### src/rtl/tt_sweep_pkg.sv
// Shared types and helpers for the truth-table sweeper.
// Holds the FSM state encoding and the hold-counter width function.
package tt_sweep_pkg;

   typedef enum logic [1:0] {
      IDLE   = 2'd0,
      SETTLE = 2'd1,
      FINISH = 2'd2
   } sweepState_e;

   // A one-cycle hold still needs a one-bit counter.
   function automatic int holdCntWidth(input int hold);
      return (hold <= 2) ? 1 : $clog2(hold);
   endfunction

endpackage

### src/rtl/tt_hold_timer.sv
// Hold timer: counts cycles a vector has been applied.
// The terminal-count flag marks the sampling cycle.
module tt_hold_timer #(
   parameter int HOLD = 10
) (
   input  logic i_clk,
   input  logic i_rst_n,
   input  logic i_clear,
   input  logic i_enable,
   output logic o_tc
);
   import tt_sweep_pkg::*;

   localparam int CW = holdCntWidth(HOLD);
   localparam logic [CW-1:0] LAST = CW'(HOLD - 1);

   logic [CW-1:0] cnt_q;
   logic [CW-1:0] cnt_d;

   // Clear has priority so a sampling cycle restarts the count at zero.
   always_comb begin
      cnt_d = cnt_q;
      if (i_clear) begin
         cnt_d = '0;
      end else if (i_enable) begin
         cnt_d = cnt_q + CW'(1);
      end
   end

   always_ff @(posedge i_clk) begin
      if (!i_rst_n) begin
         cnt_q <= '0;
      end else begin
         cnt_q <= cnt_d;
      end
   end

   assign o_tc = i_enable && (cnt_q == LAST);

endmodule

### src/rtl/tt_sweep.sv
// Truth-table sweeper: walks every input vector, samples the DUT response
// after a hold time and compares it against an expected table.
module tt_sweep #(
   parameter int N_IN = 3,
   parameter int HOLD = 10,
   parameter logic [2**N_IN-1:0] EXPECTED = 8'b1001_0110
) (
   input  logic                i_clk,
   input  logic                i_rst_n,
   input  logic                i_start,
   input  logic                i_abort,
   input  logic                i_y,
   output logic [N_IN-1:0]     o_vec,
   output logic                o_busy,
   output logic                o_done,
   output logic [2**N_IN-1:0]  o_result,
   output logic [N_IN:0]       o_err_cnt,
   output logic                o_pass,
   output logic [N_IN-1:0]     o_first_err
);
   import tt_sweep_pkg::*;

   localparam logic [N_IN-1:0] LAST_VEC = '1;

   sweepState_e         state_q;
   logic [N_IN-1:0]     vec_q;
   logic                busy_q;
   logic                done_q;
   logic [2**N_IN-1:0]  result_q;
   logic [N_IN:0]       errCnt_q;
   logic [N_IN:0]       errCnt_d;
   logic                pass_q;
   logic [N_IN-1:0]     firstErr_q;

   logic sampleTc;
   logic timerClear;
   logic timerEnable;
   logic mismatch;

   assign timerEnable = (state_q == SETTLE);
   assign timerClear  = (state_q != SETTLE) || i_abort || sampleTc;

   tt_hold_timer #(
      .HOLD (HOLD)
   ) u_timer (
      .i_clk    (i_clk),
      .i_rst_n  (i_rst_n),
      .i_clear  (timerClear),
      .i_enable (timerEnable),
      .o_tc     (sampleTc)
   );

   assign mismatch = (i_y != EXPECTED[vec_q]);
   assign errCnt_d = mismatch ? (errCnt_q + (N_IN+1)'(1)) : errCnt_q;

   // Abort beats both a start in IDLE and a sample in SETTLE.
   always_ff @(posedge i_clk) begin
      if (!i_rst_n) begin
         state_q    <= IDLE;
         vec_q      <= '0;
         busy_q     <= 1'b0;
         done_q     <= 1'b0;
         result_q   <= '0;
         errCnt_q   <= '0;
         pass_q     <= 1'b0;
         firstErr_q <= '0;
      end else begin
         case (state_q)
            IDLE: begin
               done_q <= 1'b0;
               if (i_start && !i_abort) begin
                  state_q    <= SETTLE;
                  busy_q     <= 1'b1;
                  vec_q      <= '0;
                  result_q   <= '0;
                  errCnt_q   <= '0;
                  pass_q     <= 1'b0;
                  firstErr_q <= '0;
               end
            end
            SETTLE: begin
               if (i_abort) begin
                  state_q <= IDLE;
                  busy_q  <= 1'b0;
                  pass_q  <= 1'b0;
                  vec_q   <= '0;
               end else if (sampleTc) begin
                  result_q[vec_q] <= i_y;
                  errCnt_q        <= errCnt_d;
                  if (mismatch && (errCnt_q == '0)) begin
                     firstErr_q <= vec_q;
                  end
                  if (vec_q == LAST_VEC) begin
                     state_q <= FINISH;
                     busy_q  <= 1'b0;
                     done_q  <= 1'b1;
                     pass_q  <= (errCnt_d == '0);
                  end else begin
                     vec_q <= vec_q + N_IN'(1);
                  end
               end
            end
            FINISH: begin
               state_q <= IDLE;
               done_q  <= 1'b0;
               if (i_abort) begin
                  pass_q <= 1'b0;
                  vec_q  <= '0;
               end
            end
            default: begin
               state_q <= IDLE;
               busy_q  <= 1'b0;
               done_q  <= 1'b0;
            end
         endcase
      end
   end

   assign o_vec       = vec_q;
   assign o_busy      = busy_q;
   assign o_done      = done_q;
   assign o_result    = result_q;
   assign o_err_cnt   = errCnt_q;
   assign o_pass      = pass_q;
   assign o_first_err = firstErr_q;

endmodule

### config.mk
export PLATFORM = ihp-sg13g2
export DESIGN_NAME = tt_sweep
export DESIGN_NICKNAME = d
export VERILOG_FILES = /design/src/rtl/tt_sweep_pkg.sv /design/src/rtl/tt_hold_timer.sv /design/src/rtl/tt_sweep.sv
export SDC_FILE = /design/constraint.sdc
export NUM_CORES = 1
export LEC_CHECK = 0
export BUFFER_PORTS_ARGS = -buffer_cell sg13g2_buf_2
export CORE_ASPECT_RATIO = 1.2
export CORE_MARGIN = 25
export CORE_UTILIZATION = 35
export CTS_CLUSTER_SIZE = 7
export DETAILED_ROUTE_END_ITERATION = 8
export PLACE_DENSITY = 0.61
export SETUP_SLACK_MARGIN = 0.2
export SLEW_MARGIN = 15
export SYNTH_ARGS = -nofsm -noshare
export SYNTH_HDL_FRONTEND = slang
export SYNTH_SLANG_ARGS = --single-unit
### constraint.sdc
create_clock -name i_clk -period 1.3 [get_ports i_clk]
set_clock_uncertainty 0.2 [all_clocks]
set_input_delay 0.13 -clock i_clk [delete_from_list [all_inputs] [get_ports i_clk]]
set_output_delay 0.13 -clock i_clk [all_outputs]
set_load 0.02 [all_outputs]
### ihp-sg13g2_excerpts/config.mk
# Excerpt of ihp-sg13g2/config.mk
# The design's config.mk overrides what is set with ?=.
export DONT_USE_CELLS += \
sg13g2_lgcp_1 \
sg13g2_sighold \
sg13g2_slgcp_1 \
sg13g2_dfrbp_2
export IO_PLACER_V ?= Metal2
export IO_PLACER_H ?= Metal3
export CORE_MARGIN ?= 17.5
export PLACE_DENSITY ?= 0.65
export MIN_ROUTING_LAYER    ?= Metal2
export MAX_ROUTING_LAYER    ?= Metal5
### ihp-sg13g2_excerpts/tech.lef
# Excerpt of ihp-sg13g2/lef/sg13g2_tech.lef
LAYER Metal2
  TYPE ROUTING ;
  DIRECTION VERTICAL ;
  PITCH 0.48 ;
  WIDTH 0.20 ;
END Metal2
LAYER Metal3
  TYPE ROUTING ;
  DIRECTION HORIZONTAL ;
  PITCH 0.42 ;
  WIDTH 0.20 ;
END Metal3
LAYER Metal4
  TYPE ROUTING ;
  DIRECTION VERTICAL ;
  PITCH 0.48 ;
  WIDTH 0.20 ;
END Metal4
LAYER Metal5
  TYPE ROUTING ;
  DIRECTION HORIZONTAL ;
  PITCH 0.42 ;
  WIDTH 0.20 ;
END Metal5
# Excerpt of ihp-sg13g2/lef/sg13g2_stdcell.lef
SITE CoreSite
  CLASS CORE ;
  SIZE 0.48 BY 3.78 ;
END CoreSite
### ihp-sg13g2_excerpts/setRC.tcl
# Excerpt of ihp-sg13g2/setRC.tcl
# kohm/um and pF/um, for estimates until the routed wires are extracted.
set_layer_rc -layer Metal2 -resistance 2.53519E-03 -capacitance 1.69121E-04
set_layer_rc -layer Metal3 -resistance 1.54329E-03 -capacitance 1.82832E-04
set_layer_rc -layer Metal4 -resistance 6.31424E-04 -capacitance 1.66454E-04
set_layer_rc -layer Metal5 -resistance 6.84051E-04 -capacitance 8.57431E-05
set_wire_rc -signal -resistance 2.07259E-03 -capacitance 1.73072E-04
set_wire_rc -clock -resistance 2.48603E-03 -capacitance 1.44812E-04
### ihp-sg13g2_excerpts/cells.lib
/* Parts of the Liberty data used for synthesis and timing (excerpt, values as in the source). It
   holds, for a selection of cell families, the type with the most total area after synthesis (run
   1). Some cells of the worst setup path after synthesis (run 1) are included. Delay tables are
   given for some arcs of that path, cut to the rows and columns near its slews and loads. Further
   tables are examples, with their first few index points only. Other cells, attributes and tables
   are omitted. */
/* ihp-sg13g2/lib/sg13g2_stdcell_typ_1p20V_25C.lib */
library (sg13g2_stdcell_typ_1p20V_25C) {
  delay_model : table_lookup;
  capacitive_load_unit (1,pf);
  leakage_power_unit : "1pW";
  time_unit : "1ns";
  voltage_unit : "1V";
  nom_temperature : 25;
  nom_voltage : 1.2;
  operating_conditions (sg13g2_stdcell_typ_1p20V_25C) {
    process : 1;
    temperature : 25;
    voltage : 1.2;
  }
  lu_table_template (TIMING_DELAY_7x7ds1) {
    variable_1 : input_net_transition;
    variable_2 : total_output_net_capacitance;
  }
  power_lut_template (passive_POWER_7x1ds1) {
    variable_1 : input_transition_time;
  }
  cell (sg13g2_a21oi_1) {
    area : 9.072;
    cell_leakage_power : 114.477;
    pin (Y) {
      direction : "output";
      function : "!((A1*A2)+B1)";
      timing () {
        related_pin : "A2";
        timing_sense : negative_unate;
        timing_type : combinational;
        cell_rise (TIMING_DELAY_7x7ds1) {
          index_1 ("0.0186, 0.0966");
          index_2 ("0.001, 0.0234, 0.039");
          values ( \
            "0.0549455, 0.186451, 0.276798", \
            "0.0831245, 0.219637, 0.310125" \
          );
        }
      }
    }
    pin (A1) {
      direction : "input";
      capacitance : 0.00301392;
    }
    pin (A2) {
      direction : "input";
      capacitance : 0.00304949;
    }
    pin (B1) {
      direction : "input";
      capacitance : 0.00287829;
    }
  }
  cell (sg13g2_buf_8) {
    area : 23.5872;
    pin (X) {
      direction : "output";
      function : "A";
      timing () {
        related_pin : "A";
        timing_sense : positive_unate;
        timing_type : combinational;
        cell_rise (TIMING_DELAY_7x7ds1) {
          index_1 ("0.0186, 0.0966");
          index_2 ("0.001, 0.1872");
          values ( \
            "0.0558704, 0.128711", \
            "0.0936785, 0.167695" \
          );
        }
      }
    }
    pin (A) {
      direction : "input";
      capacitance : 0.00856578;
    }
  }
  cell (sg13g2_dfrbpq_1) {
    area : 48.9888;
    cell_leakage_power : 510.516;
    pin (Q) {
      direction : "output";
      function : "IQ";
      timing () {
        related_pin : "CLK";
        timing_sense : non_unate;
        timing_type : rising_edge;
        cell_rise (TIMING_DELAY_7x7ds1) {
          index_1 ("0.0186, 0.0966");
          index_2 ("0.001, 0.0234, 0.039");
          values ( \
            "0.156312, 0.221556, 0.264872", \
            "0.193883, 0.259702, 0.303134" \
          );
        }
      }
    }
    pin (CLK) {
      direction : "input";
      capacitance : 0.00276968;
      internal_power () {
        rise_power (passive_POWER_7x1ds1) {
          index_1 ("0.0186, 0.0966, 0.174");
          values ( \
            "0.0110468, 0.0106605, 0.0106869" \
          );
        }
      }
    }
    pin (D) {
      direction : "input";
      capacitance : 0.00141962;
    }
    pin (RESET_B) {
      direction : "input";
      capacitance : 0.00508666;
    }
    ff (IQ,IQN) {
      clear : "RESET_B'";
      clocked_on : "CLK";
      next_state : "D";
    }
  }
  cell (sg13g2_nand3_1) {
    area : 9.072;
    pin (Y) {
      direction : "output";
      function : "!(A*B*C)";
      timing () {
        related_pin : "C";
        timing_sense : negative_unate;
        timing_type : combinational;
        cell_fall (TIMING_DELAY_7x7ds1) {
          index_1 ("0.0966, 0.174, 0.3294");
          index_2 ("0.001, 0.0234");
          values ( \
            "0.0828929, 0.223763", \
            "0.099889, 0.250183", \
            "0.123249, 0.295429" \
          );
        }
      }
    }
    pin (A) {
      direction : "input";
      capacitance : 0.00287977;
    }
    pin (B) {
      direction : "input";
      capacitance : 0.00300949;
    }
    pin (C) {
      direction : "input";
      capacitance : 0.00297917;
    }
  }
  cell (sg13g2_nand4_1) {
    area : 10.8864;
    pin (Y) {
      direction : "output";
      function : "!(A*B*C*D)";
      timing () {
        related_pin : "D";
        timing_sense : negative_unate;
        timing_type : combinational;
        cell_fall (TIMING_DELAY_7x7ds1) {
          index_1 ("0.0186, 0.0966, 0.174");
          index_2 ("0.001, 0.0234");
          values ( \
            "0.0829563, 0.26089", \
            "0.108794, 0.289985", \
            "0.1265, 0.313436" \
          );
        }
      }
    }
    pin (A) {
      direction : "input";
      capacitance : 0.00287103;
    }
    pin (B) {
      direction : "input";
      capacitance : 0.00301034;
    }
    pin (C) {
      direction : "input";
      capacitance : 0.00302907;
    }
    pin (D) {
      direction : "input";
      capacitance : 0.00299934;
    }
  }
  cell (sg13g2_nor2b_2) {
    area : 12.7008;
    pin (Y) {
      direction : "output";
      function : "!(A+!B_N)";
      timing () {
        related_pin : "B_N";
        timing_sense : positive_unate;
        timing_type : combinational;
        cell_rise (TIMING_DELAY_7x7ds1) {
          index_1 ("0.0186, 0.0966, 0.174");
          index_2 ("0.001, 0.0468, 0.078");
          values ( \
            "0.0785573, 0.213982, 0.30378", \
            "0.116584, 0.252127, 0.34221", \
            "0.14183, 0.278166, 0.368214" \
          );
        }
      }
    }
    pin (A) {
      direction : "input";
      capacitance : 0.00567165;
    }
    pin (B_N) {
      direction : "input";
      capacitance : 0.00268047;
    }
  }
  cell (sg13g2_o21ai_1) {
    area : 9.072;
    cell_leakage_power : 126.64;
    pin (Y) {
      direction : "output";
      function : "!((A1+A2)*B1)";
    }
    pin (A1) {
      direction : "input";
      capacitance : 0.00337155;
    }
    pin (A2) {
      direction : "input";
      capacitance : 0.0033406;
    }
    pin (B1) {
      direction : "input";
      capacitance : 0.00320963;
    }
  }
}
Cells and area after synthesis (run 1), for the excerpt's cell types.
Cells by type: dfrbpq_1 (count 28, area 1371.7 µm²); a21oi_1 (count 27, area 244.9 µm²); o21ai_1 (count 18, area 163.3 µm²); nand4_1 (count 9, area 98.0 µm²); nand3_1 (count 10, area 90.7 µm²); buf_8 (count 1, area 23.6 µm²); nor2b_2 (count 1, area 12.7 µm²); other types (22) (count 98, area 901.6 µm²); total (count 192, area 2906.6 µm²).

Worst setup path after synthesis (run 1), arc by arc. No wires, ideal clock.

Path kind: flip-flop to flip-flop. Clock arrival at the launching flip-flop: 0.0000 ns.

Arcs: dfrbpq_1 (pins CLK to Q, edge in and out rise to rise, input slew 0.0000 ns, load capacitance 0.0087 pF, arc delay 0.1698 ns, output arrival 0.1698 ns); buf_8 (pins A to X, edge in and out rise to rise, input slew 0.0467 ns, load capacitance 0.0271 pF, arc delay 0.0798 ns, output arrival 0.2496 ns); nor2b_2 (pins B_N to Y, edge in and out rise to rise, input slew 0.0282 ns, load capacitance 0.0147 pF, arc delay 0.1238 ns, output arrival 0.3734 ns); nand4_1 (pins D to Y, edge in and out rise to fall, input slew 0.0806 ns, load capacitance 0.0142 pF, arc delay 0.2095 ns, output arrival 0.5829 ns); a22oi_1 (pins A2 to Y, edge in and out fall to rise, input slew 0.1903 ns, load capacitance 0.0161 pF, arc delay 0.2119 ns, output arrival 0.7948 ns); nand3_1 (pins C to Y, edge in and out rise to fall, input slew 0.1757 ns, load capacitance 0.0030 pF, arc delay 0.1136 ns, output arrival 0.9084 ns); a21oi_1 (pins A2 to Y, edge in and out fall to rise, input slew 0.0753 ns, load capacitance 0.0014 pF, arc delay 0.0779 ns, output arrival 0.9863 ns).

Arrival time: 0.9863 ns. Required time: 0.9738 ns. Path slack: -0.0125 ns.

==> results of run 1 <==
-- kinds of logic (layout without fill, tap and decap cells) --
logic type	count (synthesis)	in the layout	synth area share [%]
xor+xnor	5	5	2.50
compound gates	49	49	15.7
simple gates	89	89	28.3
flops	28	28	47.2
buf+inv	18	104	4.87
other cells	1	28	0.250
mux	2	2	1.25
-- path summary, 6_finish.rpt --
check / slack (ps) / from / end / depth (start not counted)
max: 40 / state_q[1] / o_vec[0] / 8
min: 30 / i_rst_n / o_first_err[0] / 3
max reg2reg: 40 / state_q[1] / o_vec[0] / 8
min reg2reg: 100 / o_done / o_done / 2
-- where the power goes --
part / internal, mW / switching (mW)
combinational: 0.0575 / 0.0720
clock: 0.143 / 0.182
sequential: 1.17 / 0.00222
total: 1.37 / 0.256
-- cell type report --
| class | instances | area share, % |
|---|---|---|
| Tie cell | 28 | 4.92 |
| Sequential cell | 28 | 33.6 |
| Clock buffer | 5 | 1.76 |
| Multi-Input combinational cell | 145 | 36.4 |
| Timing Repair Buffer | 91 | 22.3 |
| Inverter | 8 | 1.05 |
-- state kept, by name, indices dropped and copies added (netlist names), named ones only --
name           count
o_done             1
o_pass             1
u_timer.cnt_q      4
o_busy             1
state_q            2
o_err_cnt          4
o_vec              3
o_first_err        3
o_result           8
-- cell usage after synthesis --
| master | number |
|---|---|
| nor3_1 | 4 |
| xnor2_1 | 1 |
| dfrbpq_1 | 28 |
| nand2b_1 | 11 |
| or2_1 | 1 |
| o21ai_1 | 18 |
| nand4_1 | 9 |
| buf_8 | 1 |
| buf_1 | 7 |
| a22oi_1 | 3 |
| and3_1 | 3 |
| inv_1 | 8 |
| and2_1 | 3 |
| nand3_1 | 10 |
| nor4_1 | 3 |
| nor4_2 | 1 |
| nor2b_1 | 6 |
| mux2_1 | 2 |
| nand2_1 | 15 |
| buf_2 | 1 |
| a221oi_1 | 1 |
| nor2b_2 | 1 |
| or3_1 | 3 |
| nor2_1 | 16 |
| xor2_1 | 4 |
| tiehi | 1 |
| a21oi_1 | 27 |
| buf_4 | 1 |
| nand3b_1 | 3 |
-- routing by layer --
metal / share of wire (%) / up-vias / GRT usage (%)
Metal1: - / 896 / -
Metal2: 55 / 744 / 13.4
Metal3: 39 / 72 / 6.48
Metal4: 6.5 / 0 / 0.472
Metal5: 0 / - / 0
-- stage by stage --
step | hold WS (ps) | setup slack, ps | util [%] | instances | setup TNS, ps
2_1_floorplan | -8.56 | 46.2 | - | 219 | 0
3_3_place_gp | 75.8 | 4.66 | 43.7 | 272 | 0
3_5_place_dp | 83.7 | 7.26 | 43.7 | 272 | 0
4_1_cts | 0.185 | 63.6 | 48.5 | 299 | 0
5_1_grt | 25.5 | -42.3 | 50.9 | 305 | -295
6_report | 30.3 | 38.0 | 50.9 | 305 | 0
-- what timing repair did --
item                                    4_1_cts  5_1_grt
setup buffers                                20        6
hold buffers                                  2        0
endpoints found under the setup margin       27       27
pin swaps                                    34       28
resized for setup                            36       25
hold endpoints to repair                      7        0
-- worst max-delay path, cell delays in order, from the launching register on --
cell	delay (ps)
dfrbpq_2	200
buf_2	90
nor2b_2	50
buf_2	90
buf_8	80
a221oi_1	180
buf_1	130
nor2_1	40
a21oi_1	70
==> metrics.yaml, run 1 <==
outcome:
  outcome: "finished, final reports clean"
grt:
  grt_pass1_vias: 1661
  grt_max_degree: 9
  track_usage_pct: 4.85
  antenna_found_initial: 0
  overflow: 0
  grt_pass1_wl_um: 10700
pwr:
  p_leak_nw: 266
  p_per_area_nw_per_um2: 393
  vdd_drop_max_mv: 2.24
  p_total_mw: 1.62
routing:
  wl_metal3_um: 2640
  wl_per_cell_um: 22.3
  wl_metal2_um: 3730
  drtIter0Drc: 99
  vias: 1712
  viasPerCell: 5.61
  postRouteAntennaNets: 0
  drc: 0
  dr_wl_metal4_um: 441
  drtPass1Iterations: 4
  finalWirelength_um: 6810
floorplan:
  n_tap_cell: 0
  die_y_um: 150
  ioPinCount: 26
  core_area_um2: 8110
  die_w_um: 133
  placementRows: 26
  start_util_pct: 35.8
  die-area_um2: 20000
cells_and_area:
  seqCellArea_um2: 1390
  layout-drive-gt1-share_pct: 30.8
  fin_area_um2: 4130
  synthToLayoutAreaGrowth_pct: 42.0
  final_cell_mix: "45 x buf_2, 35 x buf_1, 28 x tiehi"
  fillers: 506
  final_common_cell: "buf_2"
  fin_nets: 312
  num_antenna_cells: 0
  multi_input_area_um2: 1500
critical_path:
  cp.arrival_ps: 1140
  critPathRequiredTime_ps: 1180
  endpoint_kind: "flip-flop"
  worst-setup-path-type: "flip-flop to flip-flop"
  critPathLaunchType: "flip-flop"
  path_max_fanout: 4
logic_synthesis:
  synth-seq-cells: 28
  synth_seq_area_share_pct: 47.2
  synth.distinct_cells: 29
  syn_inst: 192
  synth_area_leaders: "dfrbpq_1 47%, a21oi_1 8.4%, o21ai_1 5.6%"
  yosys.area.top_type: "dfrbpq_1"
  syn_area_per_cell_um2: 15.1
  synth_top_area_share_pct: 47.2
  ys.warnings.count: 1
  syn-cell-area_um2: 2910
clocking:
  h-tree-depth: 2
  cts_tree: "done"
  clkTransAtPathRegs_ps: 50
  cts-root-buf: "buf_4"
  cts_buffers: 5
  clock-sinks: 28
  clockBufferDepth: 2
  insertion_delay_ps: 200
timing:
  rsz0062_at_grt: "true"
  drv_fanout: 0
  finalHoldViolCount: 0
  period_minus_slack_ps: 1260
  final_max_slew_viol_count: 0
  fmax_mhz: 792
  tightest_slew_ps: 209
  finalSetupViolations: 0
  period_share_pct: 97.1
  max_slew_margin_pct: 91.6
place:
  io_buffers: 25
  dpl_cell_area_um2: 3550
  dp_hpwl_um: 4960
  place.gp.congestion: 0.493
worst_hold_path:
  hold_path_class: "primary input to flip-flop"
job:
  maxCapViolations: 0
Note: power is estimated with default switching activity, not from simulation.
==> inputs of run 2 (changes only) <==
--- a/config.mk
+++ b/config.mk
@@ -9,6 +9,7 @@
 export CORE_ASPECT_RATIO = 1.2
 export CORE_MARGIN = 25
 export CORE_UTILIZATION = 35
+export CTS_CLUSTER_DIAMETER = 120
 export CTS_CLUSTER_SIZE = 7
 export DETAILED_ROUTE_END_ITERATION = 8
 export PLACE_DENSITY = 0.61
@@ -16,4 +17,5 @@
 export SLEW_MARGIN = 15
 export SYNTH_ARGS = -nofsm -noshare
 export SYNTH_HDL_FRONTEND = slang
+export SYNTH_HIERARCHICAL = 1
 export SYNTH_SLANG_ARGS = --single-unit
==> metrics.yaml, run 2 <==
outcome:
  outcome: "finished, violations left"
  failed_checks: "setup timing"
logic_synthesis:
  synth_area_leaders: "dfrbpq_1 49%, nor2_1 7.0%, o21ai_1 6.2%"
  yosys.area.top_type: "dfrbpq_1"
  synth.distinct_cells: 28  # -3.4%
  synth_most_common_cell: "dfrbpq_1"
  netlist_top_cells_count: "28 x dfrbpq_1, 27 x nor2_1, 19 x o21ai_1, 16 x nand2_1, 14 x a21oi_1"
  syn_inst: 185  # -3.6%
  synth_top_area_share_pct: 49.3  # +2.1 points
  synth-seq-cells: 28  # unchanged
  syn_area_per_cell_um2: 15.0  # -0.62%
  synth_seq_area_share_pct: 49.3  # +2.1 points
  synthFlopType: "dfrbpq_1"
  syn-cell-area_um2: 2780  # -4.2%
  ys.warnings.count: 4  # +3
critical_path:
  ff2ff_setup_slack_ps: -240  # -280 ps
  reg2regPathDepth: 15  # +7
  path_max_fanout: 2  # -2
  cp.arrival_ps: 1420  # +280 ps
  crit-reg2reg-launch: "state_q[1]"
  critPathLaunchType: "flip-flop"
  r2r_end: "u_timer/cnt_q[1]"
  critPathRequiredTime_ps: 1180  # about the same
  endpoint_kind: "flip-flop"
  worst-setup-path-type: "flip-flop to flip-flop"
clocking:
  cts-root-buf: "buf_4"
  h-tree-depth: 2  # unchanged
  insertion_delay_ps: 200  # about the same
  cts_buffers: 5  # unchanged
  clock-sinks: 28  # unchanged
  cts_tree: "done"
  clockBufferDepth: 2  # unchanged
  clkTransAtPathRegs_ps: 50  # about the same
grt:
  grt_pass1_wl_um: 9540  # -11%
  track_usage_pct: 4.42  # -0.43 points
  overflow: 0  # unchanged
  grt_pass1_vias: 1548  # -6.8%
  antenna_found_initial: 0  # unchanged
  grt_max_degree: 9  # unchanged
cells_and_area:
  final_cell_mix: "43 x buf_1, 36 x buf_2, 28 x tiehi"
  synthToLayoutAreaGrowth_pct: 38.3
  stdcell_count: 294  # -3.6%
  num_antenna_cells: 0  # unchanged
  fin_nets: 299  # -4.2%
  layout-drive-gt1-share_pct: 24.5  # -6.3 points
  largest_reg_flops: 8  # unchanged
  final_common_cell: "buf_1"
timing:
  period_minus_slack_ps: 1540  # +281 ps
  fmax_mhz: 648  # -18%
  tightest_slew_ps: 348  # +139 ps
  drv_fanout: 0  # unchanged
  finalHoldViolCount: 0  # unchanged
  max_slew_margin_pct: 86.1  # -5.5 points
  finalSetupViolations: 28  # +28
  final_max_slew_viol_count: 0  # unchanged
  period_share_pct: 119  # +22 points
  whs_ps: 30.4  # +0.0631 ps
  worst_slack_ps: -243  # -281 ps
  rsz0062_at_grt: "true"
pwr:
  pwr-share-comb_pct: 7.3  # -0.7 points
  p_per_area_nw_per_um2: 426  # +8.4%
  vdd_drop_max_mv: 4.71  # +110%
  p_int_mw: 1.38  # +0.68%
  p_sw_mw: 0.264  # +3.1%
  p_leak_nw: 248  # -6.6%
  p_clk_share_pct: 21.4  # +1.4 points
  seqPwrFrac_pct: 71.3  # -0.7 points
  swShare_pct: 16.1  # +0.32 points
worst_hold_path:
  hold_depth: 4  # +1
  min_to: "o_pass"
  hold_path_class: "primary input to flip-flop"
  hp-start: "i_abort"
routing:
  vias: 1602  # -6.4%
  drtIter0Drc: 76  # -23%
  wl_per_cell_um: 21.1  # -5.4%
  finalWirelength_um: 6210  # -8.8%
  drtPass1Iterations: 4  # unchanged
  drc: 0  # unchanged
  viasPerCell: 5.45  # -2.9%
  postRouteAntennaNets: 0  # unchanged
place:
  place.gp.congestion: 0.480  # -2.7%
  dp.cells: 267  # -1.8%
  io_buffers: 25  # unchanged
  dp_hpwl_um: 4670  # -5.9%
floorplan:
  die_y_um: 148  # -1.4%
  core_area_um2: 7620  # -6.1%
  start_util_pct: 36.5  # +0.70 points
  n_tap_cell: 0  # unchanged
  die-area_um2: 19400  # -2.8%
  placementRows: 25  # -3.8%
  die_w_um: 131  # -1.3%
  ioPinCount: 26  # unchanged
job:
  maxCapViolations: 0  # unchanged
-- run 2: cell types whose count changed after synthesis, sizes merged, moves of 2 or more --
cell and change:
or3 -2, a21oi -13, nor2 +11, nand4 -4
buf -3, nand2b -4, a22oi +6, and2 +2
and3 -2
-- run 2: layout make-up --
cell class,count,area (um2)
Inverter,8,50.8
Multi-Input combinational cell,140,1410
Timing Repair Buffer,83,726
Sequential cell,28,1380
Tie cell,28,203
Clock buffer,7,87.1
Fill cell,478,3770
-- run 2: critical path, cell delays in order (launching register included) --
cell and delay [ps]:
dfrbpq_2 190, nand2b_2 120, inv_4 30, nand2_2 50, buf_2 80, buf_2 70, buf_2 70, buf_1 60
buf_1 70, buf_1 70, buf_1 60, buf_1 60, buf_1 60, buf_2 70, xor2_1 90, nor2_1 50
-- run 2: worst max-delay path by stage --
stage	slack [ps]	cells after the start	from	endpoint
floorplan	-240	9	state_q[1]	o_result[0]
global placement	-170	9	state_q[1]	o_first_err[0]
detailed placement	-200	9	state_q[1]	o_result[2]
CTS	-190	9	state_q[1]	o_result[2]
global route	-320	15	state_q[1]	u_timer/cnt_q[1]
finish	-240	15	state_q[1]	u_timer/cnt_q[1]
-- run 2: routing by layer --
layer   vias up  routed length (um)  share of wire (%)  GRT usage (%)
Metal2      708                3590                 58           12.2
Metal5        -                   0                  0              0
Metal4        0                 223                3.6         0.0954
Metal3       38                2400                 39           6.16
Metal1      856                   -                  -              -
-- run 2: power groups by stage --
stage                     sequential (mW)  combinational (mW)  clock, mW
after global routing                 1.17               0.132      0.395
after detailed placement             1.19               0.102          0
after CTS                            1.17               0.115      0.366
after global placement               1.19               0.103          0
final                                1.17               0.120      0.350
after floorplan                      1.19              0.0627          0
-- run 2: through the flow --
step                      util, %  setup TNS, ps  area, um2  setup slack [ps]  total power [mW]
after floorplan                 -          -3740       3030              -239              1.25
after detailed placement     45.8          -3250       3490              -204              1.29
final                        50.5          -4180       3850              -243              1.64
after CTS                    49.7          -3690       3790              -189              1.65
after global routing         50.5          -6900       3850              -318              1.69
after global placement       45.8          -2550       3490              -168              1.29
-- run 2: timing repair --
action	CTS	global route
pin swaps	9	9
gates resized for setup	17	12
setup endpoints to repair	28	28
setup buffers	15	2
endpoints found under the hold margin	6	0
hold buffers	3	0
-- run 2: logic make-up (layout without fill, tap and decap cells) --
| logic type | Yosys count | after routing | synth area share, % |
|---|---|---|---|
| other cells | 2 | 28 | 0.522 |
| xor+xnor | 5 | 5 | 2.61 |
| flops | 28 | 28 | 49.3 |
| compound gates | 44 | 44 | 15.2 |
| mux | 2 | 2 | 1.30 |
| simple gates | 89 | 89 | 27.4 |
| buf+inv | 15 | 98 | 3.59 |
==> inputs of run 3 (changes only) <==
--- a/config.mk
+++ b/config.mk
@@ -6,13 +6,15 @@
 export NUM_CORES = 1
 export LEC_CHECK = 0
 export BUFFER_PORTS_ARGS = -buffer_cell sg13g2_buf_2
+export CELL_PAD_IN_SITES_DETAIL_PLACEMENT = 1
+export CELL_PAD_IN_SITES_GLOBAL_PLACEMENT = 1
 export CORE_ASPECT_RATIO = 1.2
 export CORE_MARGIN = 25
 export CORE_UTILIZATION = 35
 export CTS_CLUSTER_DIAMETER = 120
 export CTS_CLUSTER_SIZE = 7
 export DETAILED_ROUTE_END_ITERATION = 8
-export PLACE_DENSITY = 0.61
+export PLACE_DENSITY = 0.74
 export SETUP_SLACK_MARGIN = 0.2
 export SLEW_MARGIN = 15
 export SYNTH_ARGS = -nofsm -noshare
==> metrics.yaml, run 3 (synthesized netlist as in run 2, its figures left out) <==
routing:
  drtPass1Iterations: 4  # unchanged
  viasPerCell: 5.42  # -0.49%
  finalWirelength_um: 6850  # +10%
  vias: 1567  # -2.2%
  drc: 0  # unchanged
  postRouteAntennaNets: 0  # unchanged
  wl_per_cell_um: 23.7  # +12%
  drtIter0Drc: 97  # +28%
timing:
  final_max_slew_viol_count: 0  # unchanged
  whs_ps: 11.8  # -18.6 ps
  rsz0062_at_grt: "true"
  period_share_pct: 116  # -2.5 points
  max_slew_margin_pct: 89.0  # +2.9 points
  finalHoldViolCount: 0  # unchanged
  drv_fanout: 0  # unchanged
  tightest_slew_ps: 275  # -73.4 ps
  finalSetupViolations: 26  # -7.1%
  worst_slack_ps: -211  # +32.4 ps
  period_minus_slack_ps: 1510  # -32.4 ps
  setup_tns_ps: -4260  # -81.7 ps
  fmax_mhz: 662  # +2.1%
clocking:
  clockBufferDepth: 2  # unchanged
  cts-root-buf: "buf_4"
  clkTransAtPathRegs_ps: 50  # about the same
  cts_tree: "done"
  cts_buffers: 5  # unchanged
  clock-sinks: 28  # unchanged
  insertion_delay_ps: 200  # about the same
  h-tree-depth: 2  # unchanged
cells_and_area:
  stdcell_count: 289  # -1.7%
  largest_reg_flops: 8  # unchanged
  synthToLayoutAreaGrowth_pct: 36.4
  final_common_cell: "buf_1"
  fin_nets: 294  # -1.7%
  final_cell_mix: "38 x buf_1, 35 x buf_2, 28 x tiehi"
  layout-drive-gt1-share_pct: 23.5  # -0.96 points
  num_antenna_cells: 0  # unchanged
  fin_area_um2: 3800  # -1.4%
floorplan:
  start_util_pct: 36.5  # unchanged
  placementRows: 25  # unchanged
  die-area_um2: 19400  # unchanged
  ioPinCount: 26  # unchanged
  die_w_um: 131  # unchanged
  n_tap_cell: 0  # unchanged
  core_area_um2: 7620  # unchanged
  die_y_um: 148  # unchanged
pwr:
  pwr-share-comb_pct: 7.4  # about the same
  p_per_area_nw_per_um2: 434  # +1.9%
  p_leak_nw: 226  # -8.8%
  vdd_drop_max_mv: 6.67  # +41%
  p_clk_share_pct: 21.6  # +0.2 points
  p_sw_mw: 0.272  # +2.9%
  swShare_pct: 16.5  # +0.39 points
  p_int_mw: 1.38  # about the same
  seqPwrFrac_pct: 71.0  # -0.3 points
place:
  pre_cts_ws_ps: -225  # -20.8 ps
  dp.cells: 268  # +0.37%
  io_buffers: 25  # unchanged
  dp_hpwl_um: 5190  # +11%
  place.gp.congestion: 0.472  # -1.6%
  dpl_cell_area_um2: 3490  # about the same
grt:
  grt_max_degree: 9  # unchanged
  grt_pass1_vias: 1694  # +9.4%
  antenna_found_initial: 0  # unchanged
  overflow: 0  # unchanged
  grt_pass1_wl_um: 10800  # +13%
  track_usage_pct: 4.89  # +0.47 points
critical_path:
  path_max_fanout: 6  # +4
  cp.arrival_ps: 1400  # -20 ps
  critPathRequiredTime_ps: 1190  # about the same
  endpoint_kind: "flip-flop"
  worst-setup-path-type: "flip-flop to flip-flop"
  critPathLaunchType: "flip-flop"
worst_hold_path:
  hold_path_class: "primary input to flip-flop"
outcome:
  failed_checks: "setup timing"
  outcome: "finished, violations left"
job:
  maxCapViolations: 0  # unchanged
[run 3: layer usage]
layer / vias up / wire (um) / GRT usage [%]
Metal4: 0 / 113 / 0
Metal1: 848 / - / -
Metal3: 18 / 2540 / 6.87
Metal5: - / 0 / 0
Metal2: 701 / 4200 / 13.5
[run 3: what timing repair did]
action                                  in CTS  in global routing
setup buffers                                8                  3
hold endpoints to repair                     5                  0
resized for setup                           16                  9
hold buffers                                 3                  0
pin swaps                                    9                  6
endpoints found under the setup margin      28                 28
[run 3: power groups by stage]
| stage | sequential (mW) | clock (mW) | combinational, mW |
|---|---|---|---|
| 3_5_place_dp | 1.19 | 0 | 0.102 |
| 2_1_floorplan | 1.19 | 0 | 0.0627 |
| 4_1_cts | 1.17 | 0.370 | 0.118 |
| 5_1_grt | 1.17 | 0.403 | 0.135 |
| 6_report | 1.17 | 0.356 | 0.123 |
| 3_3_place_gp | 1.19 | 0 | 0.0995 |
[run 3: worst paths after layout]
kind	slack, ps	end	startpoint	cells past startpoint
max	-210	o_result[6]	state_q[1]	11
max reg2reg	-210	o_result[6]	state_q[1]	11
min reg2reg	90	o_done	o_done	2
min	10	o_vec[2]	i_rst_n	4
[run 3: critical path, cell delays in order (launching register included)]
cell and delay, ps:
dfrbpq_2 200, nand2b_2 130, inv_4 40, nand2_2 50, nor4_2 110, buf_2 120, mux2_1 110, and2_1 110
buf_4 120, o21ai_1 60, a22oi_1 90, nor2_1 60
[run 3: layout make-up]
| cell class | count | area (um2) |
|---|---|---|
| Tie cell | 28 | 203 |
| Sequential cell | 28 | 1380 |
| Clock buffer | 7 | 87.1 |
| Fill cell | 553 | 3820 |
| Multi-Input combinational cell | 140 | 1390 |
| Inverter | 8 | 49.0 |
| Timing Repair Buffer | 78 | 695 |
[run 3: metrics by stage]
step	power, mW	utilization (%)
6_report	1.65	49.8
5_1_grt	1.71	49.8
4_1_cts	1.66	49.1
3_5_place_dp	1.29	45.8
3_3_place_gp	1.29	45.8
2_1_floorplan	1.25	-
